==> src/rtl/spi_master_burst.sv <==
// Burst-capable SPI mode-3 master with per-word streaming handshakes and multiple chip selects.
// Define SPI_CS_GAP_EN to hold cs_n high for CS_GAP clk cycles after each frame before returning to IDLE.
module spi_master_burst #(
  parameter int CLK_HZ    = 50_000_000,
  parameter int SPI_CLK   = 5_000_000,
  parameter int ADDR_W    = 7,
  parameter int DATA_W    = 8,
  parameter int MAX_BURST = 16,
  parameter int NUM_CS    = 1,
  parameter int CS_GAP    = 8
) (
  input  logic                                         clk,
  input  logic                                         rst,
  input  logic                                         enable,
  input  logic                                         start,
  input  logic                                         rw,
  input  logic [((NUM_CS > 1) ? $clog2(NUM_CS) : 1)-1:0] cs_sel,
  input  logic [ADDR_W-1:0]                            reg_addr,
  input  logic [$clog2(MAX_BURST+1)-1:0]               burst_len,
  input  logic [DATA_W-1:0]                            tx_data,
  output logic                                         tx_ready,
  output logic [DATA_W-1:0]                            rx_data,
  output logic                                         rx_valid,
  output logic                                         busy,
  output logic                                         done,
  output logic                                         sclk,
  output logic                                         mosi,
  input  logic                                         miso,
  output logic [NUM_CS-1:0]                            cs_n
);

  localparam int CSW     = (NUM_CS > 1) ? $clog2(NUM_CS) : 1;
  localparam int LW      = $clog2(MAX_BURST + 1);
  localparam int DIV     = CLK_HZ / (2 * SPI_CLK);
  localparam int CNT_MAX = (DIV > CS_GAP) ? DIV : CS_GAP;
  localparam int CW      = $clog2(CNT_MAX + 1);
  localparam int HW      = $clog2(ADDR_W + 2);
  localparam int DW      = $clog2(DATA_W + 1);

  localparam logic [CW-1:0] DIV_LAST  = CW'(DIV - 1);
  localparam logic [DW-1:0] DBIT_LAST = DW'(DATA_W - 1);
  localparam logic [HW-1:0] HDR_DATA  = HW'(ADDR_W + 1);
`ifdef SPI_CS_GAP_EN
  localparam logic [CW-1:0] GAP_LAST  = CW'(CS_GAP - 1);
`endif

  typedef enum logic [2:0] {IDLE, SETUP, SHIFT, HOLD, GAP} state_t;

  state_t            state;
  logic [CW-1:0]     cnt;
  logic              sclk_hi;
  logic [HW-1:0]     hdr_cnt;
  logic [DW-1:0]     dbit;
  logic [LW-1:0]     word;
  logic [LW-1:0]     last_word;
  logic              rw_q;
  logic [ADDR_W-1:0] addr_sh;
  logic [DATA_W-1:0] tx_sh;
  logic [DATA_W-2:0] rx_sh;
  logic [DATA_W-1:0] rx_next;
  logic              in_data;

  // Header is the R/W bit plus ADDR_W address bits; hdr_cnt parks at ADDR_W+1 once data starts.
  assign in_data = (hdr_cnt == HDR_DATA);
  assign rx_next = {rx_sh, miso};

  function automatic logic [LW-1:0] last_word_of(input logic [LW-1:0] len);
    if (len == '0)
      return '0;
    else if (len > LW'(MAX_BURST))
      return LW'(MAX_BURST - 1);
    else
      return len - 1'b1;
  endfunction

  function automatic logic [NUM_CS-1:0] cs_decode(input logic [CSW-1:0] sel);
    return ~(NUM_CS'(1) << sel);
  endfunction

  always_ff @(posedge clk) begin
    if (rst) begin
      state     <= IDLE;
      cnt       <= '0;
      sclk_hi   <= 1'b0;
      hdr_cnt   <= '0;
      dbit      <= '0;
      word      <= '0;
      last_word <= '0;
      rw_q      <= 1'b0;
      rx_data   <= '0;
      rx_valid  <= 1'b0;
      tx_ready  <= 1'b0;
      busy      <= 1'b0;
      done      <= 1'b0;
      sclk      <= 1'b1;
      mosi      <= 1'b1;
      cs_n      <= '1;
    end else begin
      done     <= 1'b0;
      rx_valid <= 1'b0;
      tx_ready <= 1'b0;
      if (state != IDLE && !enable) begin
        state <= IDLE;
        cs_n  <= '1;
        sclk  <= 1'b1;
        mosi  <= 1'b1;
        busy  <= 1'b0;
      end else begin
        case (state)
          IDLE: begin
            busy <= 1'b0;
            if (start && enable) begin
              state     <= SETUP;
              busy      <= 1'b1;
              cnt       <= '0;
              sclk_hi   <= 1'b0;
              hdr_cnt   <= '0;
              dbit      <= '0;
              word      <= '0;
              last_word <= last_word_of(burst_len);
              rw_q      <= rw;
              addr_sh   <= reg_addr;
              tx_sh     <= tx_data;
              cs_n      <= cs_decode(cs_sel);
              mosi      <= rw;
              sclk      <= 1'b1;
            end
          end
          SETUP: begin
            if (cnt == DIV_LAST) begin
              cnt   <= '0;
              state <= SHIFT;
              sclk  <= 1'b0;
            end else begin
              cnt <= cnt + 1'b1;
            end
          end
          SHIFT: begin
            // tx_ready is visible for exactly one cycle; the word offered then feeds the next falling edge.
            if (tx_ready)
              tx_sh <= tx_data;
            if (cnt != DIV_LAST) begin
              cnt <= cnt + 1'b1;
            end else begin
              cnt <= '0;
              if (!sclk_hi) begin
                sclk    <= 1'b1;
                sclk_hi <= 1'b1;
                if (in_data) begin
                  rx_sh <= rx_next[DATA_W-2:0];
                  if (dbit == DBIT_LAST) begin
                    if (rw_q) begin
                      rx_data  <= rx_next;
                      rx_valid <= 1'b1;
                    end else if (word != last_word) begin
                      tx_ready <= 1'b1;
                    end
                  end
                end
              end else begin
                sclk_hi <= 1'b0;
                if (in_data && dbit == DBIT_LAST && word == last_word) begin
                  state <= HOLD;
                end else begin
                  sclk <= 1'b0;
                  if (!in_data)
                    hdr_cnt <= hdr_cnt + 1'b1;
                  else if (dbit == DBIT_LAST) begin
                    dbit <= '0;
                    word <= word + 1'b1;
                  end else
                    dbit <= dbit + 1'b1;
                  if (hdr_cnt < HW'(ADDR_W)) begin
                    mosi    <= addr_sh[ADDR_W-1];
                    addr_sh <= addr_sh << 1;
                  end else if (rw_q) begin
                    mosi <= 1'b0;
                  end else begin
                    mosi  <= tx_sh[DATA_W-1];
                    tx_sh <= tx_sh << 1;
                  end
                end
              end
            end
          end
          HOLD: begin
            if (cnt == DIV_LAST) begin
              cnt  <= '0;
              cs_n <= '1;
              done <= 1'b1;
`ifdef SPI_CS_GAP_EN
              state <= GAP;
`else
              state <= IDLE;
`endif
            end else begin
              cnt <= cnt + 1'b1;
            end
          end
`ifdef SPI_CS_GAP_EN
          GAP: begin
            if (cnt == GAP_LAST) begin
              cnt   <= '0;
              state <= IDLE;
            end else begin
              cnt <= cnt + 1'b1;
            end
          end
`endif
          default: state <= IDLE;
        endcase
      end
    end
  end

endmodule

==> config.mk <==
export PLATFORM = ihp-sg13g2
export DESIGN_NAME = spi_master_burst
export DESIGN_NICKNAME = d
export VERILOG_FILES = /design/src/rtl/spi_master_burst.sv
export SDC_FILE = /design/constraint.sdc
export NUM_CORES = 1
export LEC_CHECK = 0
export BUFFER_PORTS_ARGS = -buffer_cell sg13g2_buf_2
export CAP_MARGIN = 10
export CORE_UTILIZATION = 47
export DETAILED_ROUTE_END_ITERATION = 8
export GPL_TIMING_DRIVEN = 0
export PLACE_DENSITY_LB_ADDON = 0.2
export SLEW_MARGIN = 20
export SYNTH_ARGS = -nofsm -noshare
export SYNTH_HDL_FRONTEND = slang
export SYNTH_SLANG_ARGS = --single-unit
==> constraint.sdc <==
create_clock -name clk -period 1.5 [get_ports clk]
set_input_delay 0.075 -clock clk [delete_from_list [all_inputs] [get_ports clk]]
set_output_delay 0.075 -clock clk [all_outputs]
set_load 0.005 [all_outputs]
==> reports/summary.log, run 1 <==
qor: run_status.failing_checks fanout limit
qor: route.first_iter_violations 161
qor: synth.postSynthRegisterBits 62
qor: route.vias_per_cell 5.594
qor: setup_path.worst-r2r-setup-slack 50 ps
qor: synth.yosys-top-cells-count sg13g2_dfrbpq_1 (62), sg13g2_nand2_1 (37), sg13g2_nor2_1 (32)
qor: pwr.p_per_area 504.6 nW/um^2
qor: global_routing.vias_in_the_first_global_route 2,945
qor: die.nWellTaps 0
qor: die.placeableCoreArea 12,370 um^2
qor: timing.max_clock_freq 688.4 MHz
qor: synth.leading_cell_types_by_total_area_after_synthesis sg13g2_dfrbpq_1 (50%), sg13g2_mux2_1 (6.9%), sg13g2_a21oi_1 (4.6%), sg13g2_nand2_1 (4.4%), sg13g2_o21ai_1 (3.9%)
qor: cells_and_area.finalInstanceArea 7831 um^2
qor: synth.post_synth_num_cell_types 34
qor: timing.worst_clock_skew_on_the_final_layout 10.63 ps
qor: min_path.hold_path_end last_word[0]$_SDFFE_PP0P_
qor: timing.worst_pin_slew 246.7 ps
qor: synth.synth_area 6051 um^2
qor: global_routing.largest_net_degree_at_the_start_of_global_routing 17
qor: timing.layout_worst_path_cycle_share 96.84%
qor: global_routing.grt_use_total 7.464%
qor: pwr.power.switching_fraction 16.22%
qor: cts.ctsHtreeMaxLevel 4
qor: global_routing.grt_first_pass_wirelength 18.32 mm
qor: setup_path.rr_worst_depth 9
qor: pwr.p_switching 640.9 uW
qor: synth.yosysSeqAreaShare 50.20%
qor: route.vias 3,004
qor: setup_path.r2r-end tx_sh[2]$_DFFE_PP_
qor: timing.finalSetupViolCount 0
qor: die.initial_utilization 48.94%
qor: synth.netlist.area_leader.share 50.20%
qor: pwr.power_leakage 0.3267 uW
qor: route.drt_pass1_iterations 4
qor: cts.clk_latency 340 ps
qor: pwr.pwr-share-comb 6.9%
qor: route.detail-route-antenna-nets 0
qor: setup_path.critical_path.startpoint dbit[1]$_SDFFE_PP0P_
qor: pwr.clock_power_share 32.3%
qor: timing.setup_slack_of_the_critical_path_after_layout 47.34 ps
qor: place.postPlaceCellArea 6964 um^2
qor: synth.synth.most_common_cell sg13g2_dfrbpq_1
qor: setup_path.critical_path_peak_fanout 8
qor: pwr.pwr-share-seq 60.8%
qor: place.preCtsSetupSlack -352.7 ps
qor: cts.cts_num_sinks 62
qor: route.drt_wl_total 11.48 mm
qor: setup_path.setup.worst_path.start_class flop
qor: job.cap_violations 0
qor: setup_path.crit_required 1730 ps
qor: cts.tritoncts built
qor: route.drt_drc_violations_left 0
qor: timing.fanout_violations 1
qor: min_path.hold_path_class input pin to flop
qor: synth.post_synth.cell_area_avg 16.44 um^2
qor: place.io_port_bufs 39
qor: cells_and_area.nets 564
qor: timing.max-slew-margin-rel 90.16%
qor: setup_path.setup.worst_path.class flop to flop
qor: synth.synth_largest_area_cell sg13g2_dfrbpq_1
qor: timing.report.final.slew_viol_count 0
qor: cts.worst_setup_hold_path_clk_slew 30 ps
qor: cells_and_area.drive_gt1_share 16.95%
qor: cts.ctsRootBufferMaster sg13g2_buf_4
qor: route.routed_wire_length_per_instance 21.38 um
qor: setup_path.crit_arrival 1680 ps
qor: die.height_of_the_chip 148.5 um
qor: cells_and_area.area_growth_syn_to_layout 29.42%
qor: timing.timing_hold_violations_final 0
qor: place.detailed_placer_s_ending_hpwl 8.422 mm
qor: global_routing.antenna_violations_before_repair 0
qor: cts.numCtsBuffers 17
qor: setup_path.crit-reg2reg-launch dbit[1]$_SDFFE_PP0P_
qor: cells_and_area.diodes 0
qor: synth.postSynth.topFlopCell sg13g2_dfrbpq_1
qor: pwr.p_int 3310 uW
qor: timing.post-route-min-period 1453 ps
qor: min_path.hold_path_startpoint burst_len[0]
qor: pwr.vdd.ir_drop.worst 0.005748 V
qor: synth.syn-instance-count 368
qor: run_status.outcome finished with violations
qor: die.die_width 148.5 um
qor: die.placementRows 29
qor: min_path.min_delay_path_depth 4
qor: global_routing.global_route.overflow_total 0
qor: setup_path.critical_path.endpoint_type flop
qor: die.num_io_pins 42
qor: synth.synth_warnings 1
qor: cts.clockBufferDepth 2
qor: die.total_die_area 22,040 um^2
qor: place.gp_congestion 0.4676
==> worst max path at each step <==
stage                                       to
after floorplan             tx_sh[1]$_DFFE_PP_
after global placement      tx_sh[5]$_DFFE_PP_
after detailed placement  word[3]$_SDFFE_PP0P_
after CTS                 word[3]$_SDFFE_PP0P_
after global routing        tx_sh[2]$_DFFE_PP_
final                       tx_sh[2]$_DFFE_PP_
==> metrics by stage <==
stage	setup TNS, ps	util (%)	power (uW)	hold slack [ps]	cells
2_1_floorplan	0	-	2567	175.7	429
3_3_place_gp	-1806	55.38	2636	247.3	468
3_5_place_dp	-5571	56.32	2653	247.4	484
4_1_cts	0	62.35	3969	15.92	526
5_1_grt	-614.1	63.33	4101	4.795	537
6_report	0	63.33	3952	28.69	537
==> final cells by class <==
class,instances,area (um^2)
fill,645,4534
timing repair buffer,90,912.6
tie,62,450.0
clock inverter,2,10.89
sequential,62,3039
buffer,17,174.2
inverter,10,54.43
clock buffer,17,391.9
multi-input combinational,277,2798
==> cell usage in the layout (no fill, tap or decap), types with 12 or more instances in the layout <==
master	n
sg13g2_dfrbpq_1	61
sg13g2_inv_1	12
sg13g2_mux2_1	23
sg13g2_buf_8	20
sg13g2_buf_1	36
sg13g2_o21ai_1	26
sg13g2_a21oi_1	31
sg13g2_buf_2	49
sg13g2_nand3_1	16
sg13g2_nor3_1	21
sg13g2_nand2b_1	15
sg13g2_tiehi	62
sg13g2_dlygate4sd3_1	14
sg13g2_nor2_1	28
sg13g2_nand2_1	36
==> critical path, stage by stage, from the launching register on <==
cell	delay [ps]
sg13g2_dfrbpq_1	230
sg13g2_nand3b_1	180
sg13g2_nor4_2	200
sg13g2_nand3_1	140
sg13g2_buf_2	130
sg13g2_buf_1	100
sg13g2_a21oi_1	80
sg13g2_nor2b_1	50
sg13g2_buf_4	100
sg13g2_mux2_1	140
==> cell families after synthesis <==
group | after synthesis | synth area share, %
DFF | 62 | 50.20
buffers and inverters | 28 | 3.868
other | 1 | 0.1199
xor gates and xnor gates | 5 | 1.199
muxes | 23 | 6.897
AOI/OAI and AO/OA | 72 | 11.45
and+or+nand+nor | 177 | 26.27
==> power groups by stage <==
stage | combinational [uW] | clock (uW) | sequential (uW)
after global placement | 215 | 0 | 2420
after CTS | 263 | 1300 | 2400
after global routing | 305 | 1390 | 2410
after floorplan | 157 | 0 | 2410
after detailed placement | 229 | 0 | 2420
final | 274 | 1280 | 2400
==> state kept, by name, indices dropped and copies added, names as in the netlist, 2 cells and up <==
| register | count |
|---|---|
| dbit | 4 |
| state | 2 |
| cnt | 4 |
| tx_sh | 8 |
| addr_sh | 7 |
| word | 5 |
| hdr_cnt | 4 |
| rx_sh | 7 |
| rx_data | 8 |
| last_word | 4 |
==> layer usage <==
| metal | vias to the layer above | routed length, um | global-route usage (%) |
|---|---|---|---|
| Metal1 | 1605 | - | - |
| Metal2 | 1302 | 6128 | 19.64 |
| Metal3 | 97 | 4913 | 11.11 |
| Metal4 | 0 | 441 | 0.1046 |
| Metal5 | - | 0 | 0 |
==> repair_timing <==
action,in CTS,in global routing
hold buffers,14,0
hold endpoints to repair,17,0
setup buffers,9,12
setup endpoints to repair,41,38
pin swaps,7,9
gates resized for setup,11,15
Note: power is estimated with default switching activity, not from simulation.
==> run 2, diff against run 1 <==
SETUP_SLACK_MARGIN = 0.2   (was unset)
==> reports/summary.log, run 2 (synthesis results as in run 1) <==
qor: cells_and_area.fin_cells 589 [+9.7%]
qor: job.cap_violations 0 [unchanged]
qor: setup_path.critical_path.startpoint state[0]$_SDFFE_PP0P_
qor: die.num_io_pins 42 [unchanged]
qor: cts.ctsRootBufferMaster sg13g2_buf_4
qor: die.die_width 148.5 um [unchanged]
qor: setup_path.critical_path_s_slowest_cell sg13g2_dfrbpq_2
qor: cells_and_area.commonest_non_fill_non_tap_cell_in_the_layout sg13g2_buf_1
qor: min_path.min_delay_path_depth 4 [unchanged]
qor: cells_and_area.utilization_of_the_core_after_routing 68.69% [+5.4 points]
qor: cts.numCtsBuffers 17 [unchanged]
qor: setup_path.crit-reg2reg-launch state[0]$_SDFFE_PP0P_
qor: setup_path.cpPeakStageDelay 190 ps [-40 ps]
qor: global_routing.largest_net_degree_at_the_start_of_global_routing 17 [unchanged]
qor: timing.worst_pin_slew 219.0 ps [-27.68 ps]
qor: setup_path.critical_path.cell_chain buf_8 > buf_16 > nor2_2 > buf_1 > buf_2 > nand3_1 > o21ai_1 > buf_1 > buf_2 > buf_1 > buf_2 > o21ai_1 > nand2b_1 > nand3_1
qor: die.placeableCoreArea 12,370 um^2 [unchanged]
qor: die.height_of_the_chip 148.5 um [unchanged]
qor: run_status.outcome finished with violations
qor: route.drt_pass1_iterations 5 [+1]
qor: die.placementRows 29 [unchanged]
qor: route.routed_wire_length_per_instance 21.45 um [+0.33%]
qor: run_status.failing_checks fanout limit
qor: route.vias_per_cell 5.591 [about the same]
qor: global_routing.vias_in_the_first_global_route 3,113 [+5.7%]
qor: timing.layout_worst_path_cycle_share 97.66% [+0.81 points]
qor: pwr.vdd.ir_drop.worst 0.008076 V [+40%]
qor: route.vias 3,293 [+9.6%]
qor: setup_path.setup.worst_path.start_class flop
qor: cts.ctsHtreeMaxLevel 4 [unchanged]
qor: setup_path.setup.worst_path.class flop to flop
qor: die.initial_utilization 48.94% [unchanged]
qor: global_routing.grt_first_pass_wirelength 18.94 mm [+3.4%]
qor: place.preCtsSetupSlack -389.0 ps [-36.31 ps]
qor: cts.worst_setup_hold_path_clk_slew 30 ps [about the same]
qor: die.nWellTaps 0 [unchanged]
qor: cts.cts_num_sinks 62 [unchanged]
qor: route.drt_wl_total 12.64 mm [+10%]
qor: route.first_iter_violations 246 [+53%]
qor: timing.fin_tns_setup 0 ps [unchanged]
qor: place.gp_congestion 0.4709 [+0.71%]
qor: timing.max_clock_freq 682.7 MHz [-0.83%]
qor: setup_path.crit_arrival 1680 ps [about the same]
qor: cells_and_area.most-common-layout-cells sg13g2_buf_1 (72), sg13g2_tiehi (62), sg13g2_buf_2 (55), sg13g2_dfrbpq_1 (49), sg13g2_nand2_1 (30)
qor: place.detailed_placer_s_ending_hpwl 8.421 mm [about the same]
qor: global_routing.antenna_violations_before_repair 0 [unchanged]
qor: timing.fanout_violations 1 [unchanged]
qor: cts.clockBufferDepth 2 [unchanged]
qor: timing.max-slew-margin-rel 91.26% [+1.1 points]
qor: global_routing.global_route.overflow_total 0 [unchanged]
qor: timing.report.final.slew_viol_count 0 [unchanged]
qor: die.total_die_area 22,040 um^2 [unchanged]
qor: cts.tritoncts built
qor: place.placed_cells 484 [unchanged]
qor: timing.post-route-min-period 1465 ps [+12.22 ps]
qor: min_path.hold_path_startpoint burst_len[0]
qor: cells_and_area.area_growth_syn_to_layout 40.36%
qor: place.io_port_bufs 39 [unchanged]
qor: setup_path.critical_path_peak_fanout 5 [-3]
qor: cells_and_area.final.fill_count 607 [-5.9%]
qor: cells_and_area.diodes 0 [unchanged]
qor: timing.setup_slack_of_the_critical_path_after_layout 35.12 ps [-12.22 ps]
qor: setup_path.worst-r2r-setup-slack 40 ps [about the same]
qor: pwr.power_leakage 0.2957 uW [-9.5%]
qor: setup_path.rr_worst_depth 14 [+5]
qor: setup_path.crit_required 1710 ps [-20 ps]
qor: setup_path.critical_path.endpoint_type flop
qor: global_routing.grt_use_total 7.710% [+0.25 points]
qor: route.drt_drc_violations_left 0 [unchanged]
qor: min_path.hold_path_class input pin to flop
qor: timing.worst_clock_skew_on_the_final_layout 4.761 ps [-5.870 ps]
qor: pwr.total_power 4131 uW [+4.5%]
qor: cells_and_area.biggest_registers_after_layout rx_data: 8 flops, tx_sh: 8 flops
qor: timing.finalSetupViolCount 0 [unchanged]
qor: route.detail-route-antenna-nets 0 [unchanged]
qor: cells_and_area.drive_gt1_share 22.41% [+5.5 points]
qor: timing.timing_hold_violations_final 0 [unchanged]
qor: cts.clk_latency 330 ps [about the same]
qor: timing.rsz0062_at_grt true
qor: pwr.p_per_area 486.4 nW/um^2 [-3.6%]
qor: cells_and_area.nets 604 [+7.1%]
run 2: worst max-delay path, delay by kind of cell (launching register included):
family | cells | cell delay (ps)
buffers and inverters | 8 | 660
and+or+nand+nor | 4 | 310
DFF | 1 | 190
AOI/OAI and AO/OA | 2 | 190
run 2: worst paths after layout:
kind	end
max	mosi$_SDFFE_PP1P_
min reg2reg	addr_sh[3]$_DFFE_PP_
min	last_word[0]$_SDFFE_PP0P_
max reg2reg	mosi$_SDFFE_PP1P_
run 2: area by class of cell:
class / instances / area (um^2) / share of cell area (%)
inverters: 10 / 54.43 / 0.6409
tie cells: 62 / 450.0 / 5.298
clock buffers: 29 / 479.0 / 5.640
repair buffers: 129 / 1372 / 16.15
multi-input cells: 277 / 2865 / 33.73
clock inverters: 2 / 10.89 / 0.1282
plain buffers: 18 / 201.4 / 2.371
flip-flops and latches: 62 / 3061 / 36.04
run 2: per-layer routing:
metal / vias to the layer above / track usage [%] / wire [um]
Metal1: 1706 / - / -
Metal2: 1426 / 19.87 / 6480
Metal3: 161 / 11.60 / 5161
Metal4: 0 / 0.3764 / 994
Metal5: - / 0 / 0
run 2: timing repair:
item | in CTS | in global routing
hold buffers | 14 | 0
gates cloned | 0 | 0
setup buffers | 32 | 28
pin swaps | 18 | 35
hold endpoints to repair | 16 | 0
resized for setup | 35 | 44
setup endpoints to repair | 51 | 47
run 2: report_power, final:
part,switching [uW],internal [uW]
Clock,499,896
Sequential,40.9,2370
Combinational,154,175
run 2: per-stage QoR:
stage                     area [um^2]  hold WS (ps)
after global routing             8493         21.98
after CTS                        8081         22.02
after global placement           6855         247.2
after floorplan                  6501         175.7
final                            8493         39.59
after detailed placement         6971         249.4
==> run 3, diff against run 2 <==
CELL_PAD_IN_SITES_DETAIL_PLACEMENT = 1   (was unset)
CELL_PAD_IN_SITES_GLOBAL_PLACEMENT = 2   (was unset)
CORE_UTILIZATION = 39   (was 47)
==> reports/summary.log, run 3 (synthesis results as in run 1) <==
qor: cts.worst_setup_hold_path_clk_slew 30 ps [about the same]
qor: job.cap_violations 0 [unchanged]
qor: die.die_width 159.6 um [+7.5%]
qor: place.detailed_placer_s_ending_hpwl 9.467 mm [+12%]
qor: die.placeableCoreArea 14,980 um^2 [+21%]
qor: global_routing.largest_net_degree_at_the_start_of_global_routing 17 [unchanged]
qor: setup_path.critical_path_peak_fanout 5 [unchanged]
qor: cells_and_area.nets 609 [+0.83%]
qor: timing.finalSetupViolCount 0 [unchanged]
qor: cells_and_area.drive_gt1_share 21.18% [-1.2 points]
qor: setup_path.rr_worst_depth 11 [-3]
qor: cts.tritoncts built
qor: setup_path.critical_path_cell_count 11 [-3]
qor: die.num_io_pins 42 [unchanged]
qor: place.io_port_bufs 39 [unchanged]
qor: global_routing.grt_use_total 7.330% [-0.38 points]
qor: die.total_die_area 25,460 um^2 [+16%]
qor: min_path.hold_path_class input pin to flop
qor: timing.max-slew-margin-rel 90.56% [-0.71 points]
qor: cts.ctsRootBufferMaster sg13g2_buf_4
qor: die.placementRows 32 [+10%]
qor: route.drt_wl_total 14.18 mm [+12%]
qor: pwr.total_power 4155 uW [+0.58%]
qor: pwr.p_int 3439 uW [about the same]
qor: pwr.pwr-share-comb 7.8% [-0.2 points]
qor: global_routing.vias_in_the_first_global_route 3,269 [+5.0%]
qor: cts.cts_num_sinks 62 [unchanged]
qor: cts.numCtsBuffers 17 [unchanged]
qor: cts.clk_latency 330 ps [about the same]
qor: cells_and_area.commonest_non_fill_non_tap_cell_in_the_layout sg13g2_buf_1
qor: timing.max_clock_freq 719.0 MHz [+5.3%]
qor: route.routed_wire_length_per_instance 23.84 um [+11%]
qor: cells_and_area.final.fill_count 1,041 [+71%]
qor: timing.rsz0062_at_grt true
qor: die.nWellTaps 0 [unchanged]
qor: cells_and_area.multiInputGateArea 2827 um^2 [-1.3%]
qor: route.drt_pass1_iterations 5 [unchanged]
qor: setup_path.setup.worst_path.class flop to flop
qor: global_routing.global_route.overflow_total 0 [unchanged]
qor: run_status.failing_checks fanout limit
qor: pwr.vdd.ir_drop.worst 0.01124 V [+39%]
qor: route.drt_drc_violations_left 0 [unchanged]
qor: pwr.pwr-share-seq 57.8% [-0.5 points]
qor: setup_path.critical_path.endpoint_type flop
qor: pwr.power_leakage 0.3956 uW [+34%]
qor: timing.timing_hold_violations_final 0 [unchanged]
qor: route.vias 3,199 [-2.9%]
qor: setup_path.critical_path.most_common_cell sg13g2_buf_8
qor: timing.worst_pin_slew 236.8 ps [+17.72 ps]
qor: cells_and_area.fin_cells 595 [+1.0%]
qor: cells_and_area.most-common-layout-cells sg13g2_buf_1 (76), sg13g2_tiehi (62), sg13g2_buf_2 (53), sg13g2_dfrbpq_1 (48), sg13g2_nand2_1 (34)
qor: pwr.clock_power_share 34.4% [+0.6 points]
qor: setup_path.critical_path.cell_chain buf_8 > buf_16 > nor2_2 > and3_1 > buf_8 > buf_16 > a21oi_2 > buf_8 > nor4_2 > a21o_1 > a21oi_1
qor: min_path.min_delay_path_depth 4 [unchanged]
qor: die.height_of_the_chip 159.6 um [+7.5%]
qor: setup_path.critical_path_s_slowest_cell sg13g2_nor4_2
qor: global_routing.antenna_violations_before_repair 0 [unchanged]
qor: timing.layout_worst_path_cycle_share 92.73% [-4.9 points]
qor: place.gp_congestion 0.4798 [+1.9%]
qor: die.initial_utilization 40.39% [-8.5 points]
qor: cts.ctsHtreeMaxLevel 4 [unchanged]
qor: setup_path.timing.critical_path.max_delay_family simple AND/OR/NAND/NOR gates
qor: cells_and_area.biggest_registers_after_layout rx_data: 8 flops, tx_sh: 8 flops
qor: cells_and_area.seqCellArea 3063 um^2 [about the same]
qor: pwr.p_per_area 487.5 nW/um^2 [+0.22%]
qor: setup_path.setup.worst_path.start_class flop
qor: setup_path.crit_required 1710 ps [about the same]
qor: pwr.p_switching 715.7 uW [+3.1%]
qor: timing.worst_clock_skew_on_the_final_layout 5.352 ps [+0.5912 ps]
qor: setup_path.crit_path_buf_inv_count 5 [-3]
qor: run_status.outcome finished with violations
qor: route.detail-route-antenna-nets 0 [unchanged]
qor: setup_path.crit_arrival 1600 ps [-80 ps]
qor: place.placed_cells 484 [unchanged]
qor: timing.report.final.slew_viol_count 0 [unchanged]
qor: route.vias_per_cell 5.376 [-3.8%]
qor: timing.post-route-min-period 1391 ps [-73.99 ps]
qor: pwr.power.switching_fraction 17.22% [+0.43 points]
qor: cells_and_area.area_growth_syn_to_layout 40.87%
qor: route.first_iter_violations 113 [-54%]
qor: cells_and_area.diodes 0 [unchanged]
qor: cts.clockBufferDepth 2 [unchanged]
qor: global_routing.grt_first_pass_wirelength 21.61 mm [+14%]
qor: setup_path.cpPeakStageDelay 210 ps [+20 ps]
qor: timing.fanout_violations 1 [unchanged]
[run 3: cell types whose count changed in the layout (fill, tap and decap cells not counted), moves of 2 or more]
cell	previous run	this run
sg13g2_dlygate4sd3_1	14	16
sg13g2_buf_2	55	53
sg13g2_buf_1	72	76
sg13g2_buf_4	5	10
sg13g2_nand2_2	7	3
sg13g2_buf_8	29	25
sg13g2_nand2_1	30	34
[run 3: area by class of cell]
| cell class | instances | share of cell area [%] |
|---|---|---|
| Multi-Input combinational cell | 277 | 33.16 |
| Clock buffer | 30 | 5.705 |
| Tie cell | 62 | 5.279 |
| Clock inverter | 2 | 0.1277 |
| Inverter | 10 | 0.6386 |
| Timing Repair Buffer | 134 | 16.58 |
| Buffer | 18 | 2.576 |
| Sequential cell | 62 | 35.93 |
[run 3: path summary, 6_finish.rpt]
check                              from                         to  slack (ps)
hold reg to reg    addr_sh[2]$_DFFE_PP_       addr_sh[2]$_DFFE_PP_         280
hold / removal             burst_len[0]  last_word[0]$_SDFFE_PP0P_          40
setup / recovery  state[0]$_SDFFE_PP0P_       word[4]$_SDFFE_PP0P_         110
setup reg to reg  state[0]$_SDFFE_PP0P_       word[4]$_SDFFE_PP0P_         110
[run 3: metal layers]
| metal | GRT usage (%) | share of wire [%] | wire [um] |
|---|---|---|---|
| Metal5 | 0 | 0.14 | 20 |
| Metal2 | 19.22 | 57 | 8029 |
| Metal4 | 0 | 1.9 | 269 |
| Metal3 | 11.07 | 41 | 5865 |
[run 3: repair_timing]
action	4_1_cts	5_1_grt
setup buffers	34	29
endpoints found under the setup margin	51	47
gates cloned	0	0
hold endpoints to repair	14	1
pin swaps	19	39
resized for setup	44	28
hold buffers	15	1
[run 3: stage by stage]
step	util [%]	hold WS [ps]	TNS (ps)	area [um^2]	setup slack [ps]
after floorplan	-	175.7	0	6501	149.7
after global placement	45.76	246.2	-2845	6855	-213.6
after detailed placement	46.54	254.3	-7486	6971	-440.7
after CTS	54.53	2.930	0	8168	164.6
after global routing	56.90	50.03	0	8524	9.350
final	56.90	43.18	0	8524	109.1
[run 3: power groups by stage]
stage	clock (uW)	sequential, uW	combinational (uW)
floorplan	0	2410	157
global route	1540	2410	357
finish	1430	2400	323
detailed placement	0	2430	233
CTS	1460	2400	290
global placement	0	2420	221
[run 3: worst register-to-register path, delay by kind of cell (launching register included)]
kind                   cells  stage delay [ps]
AO/OA/AOI/OAI              3              260
buffers and inverters      5              390
AND/OR/NAND/NOR            3              430
flip-flops                 1              190
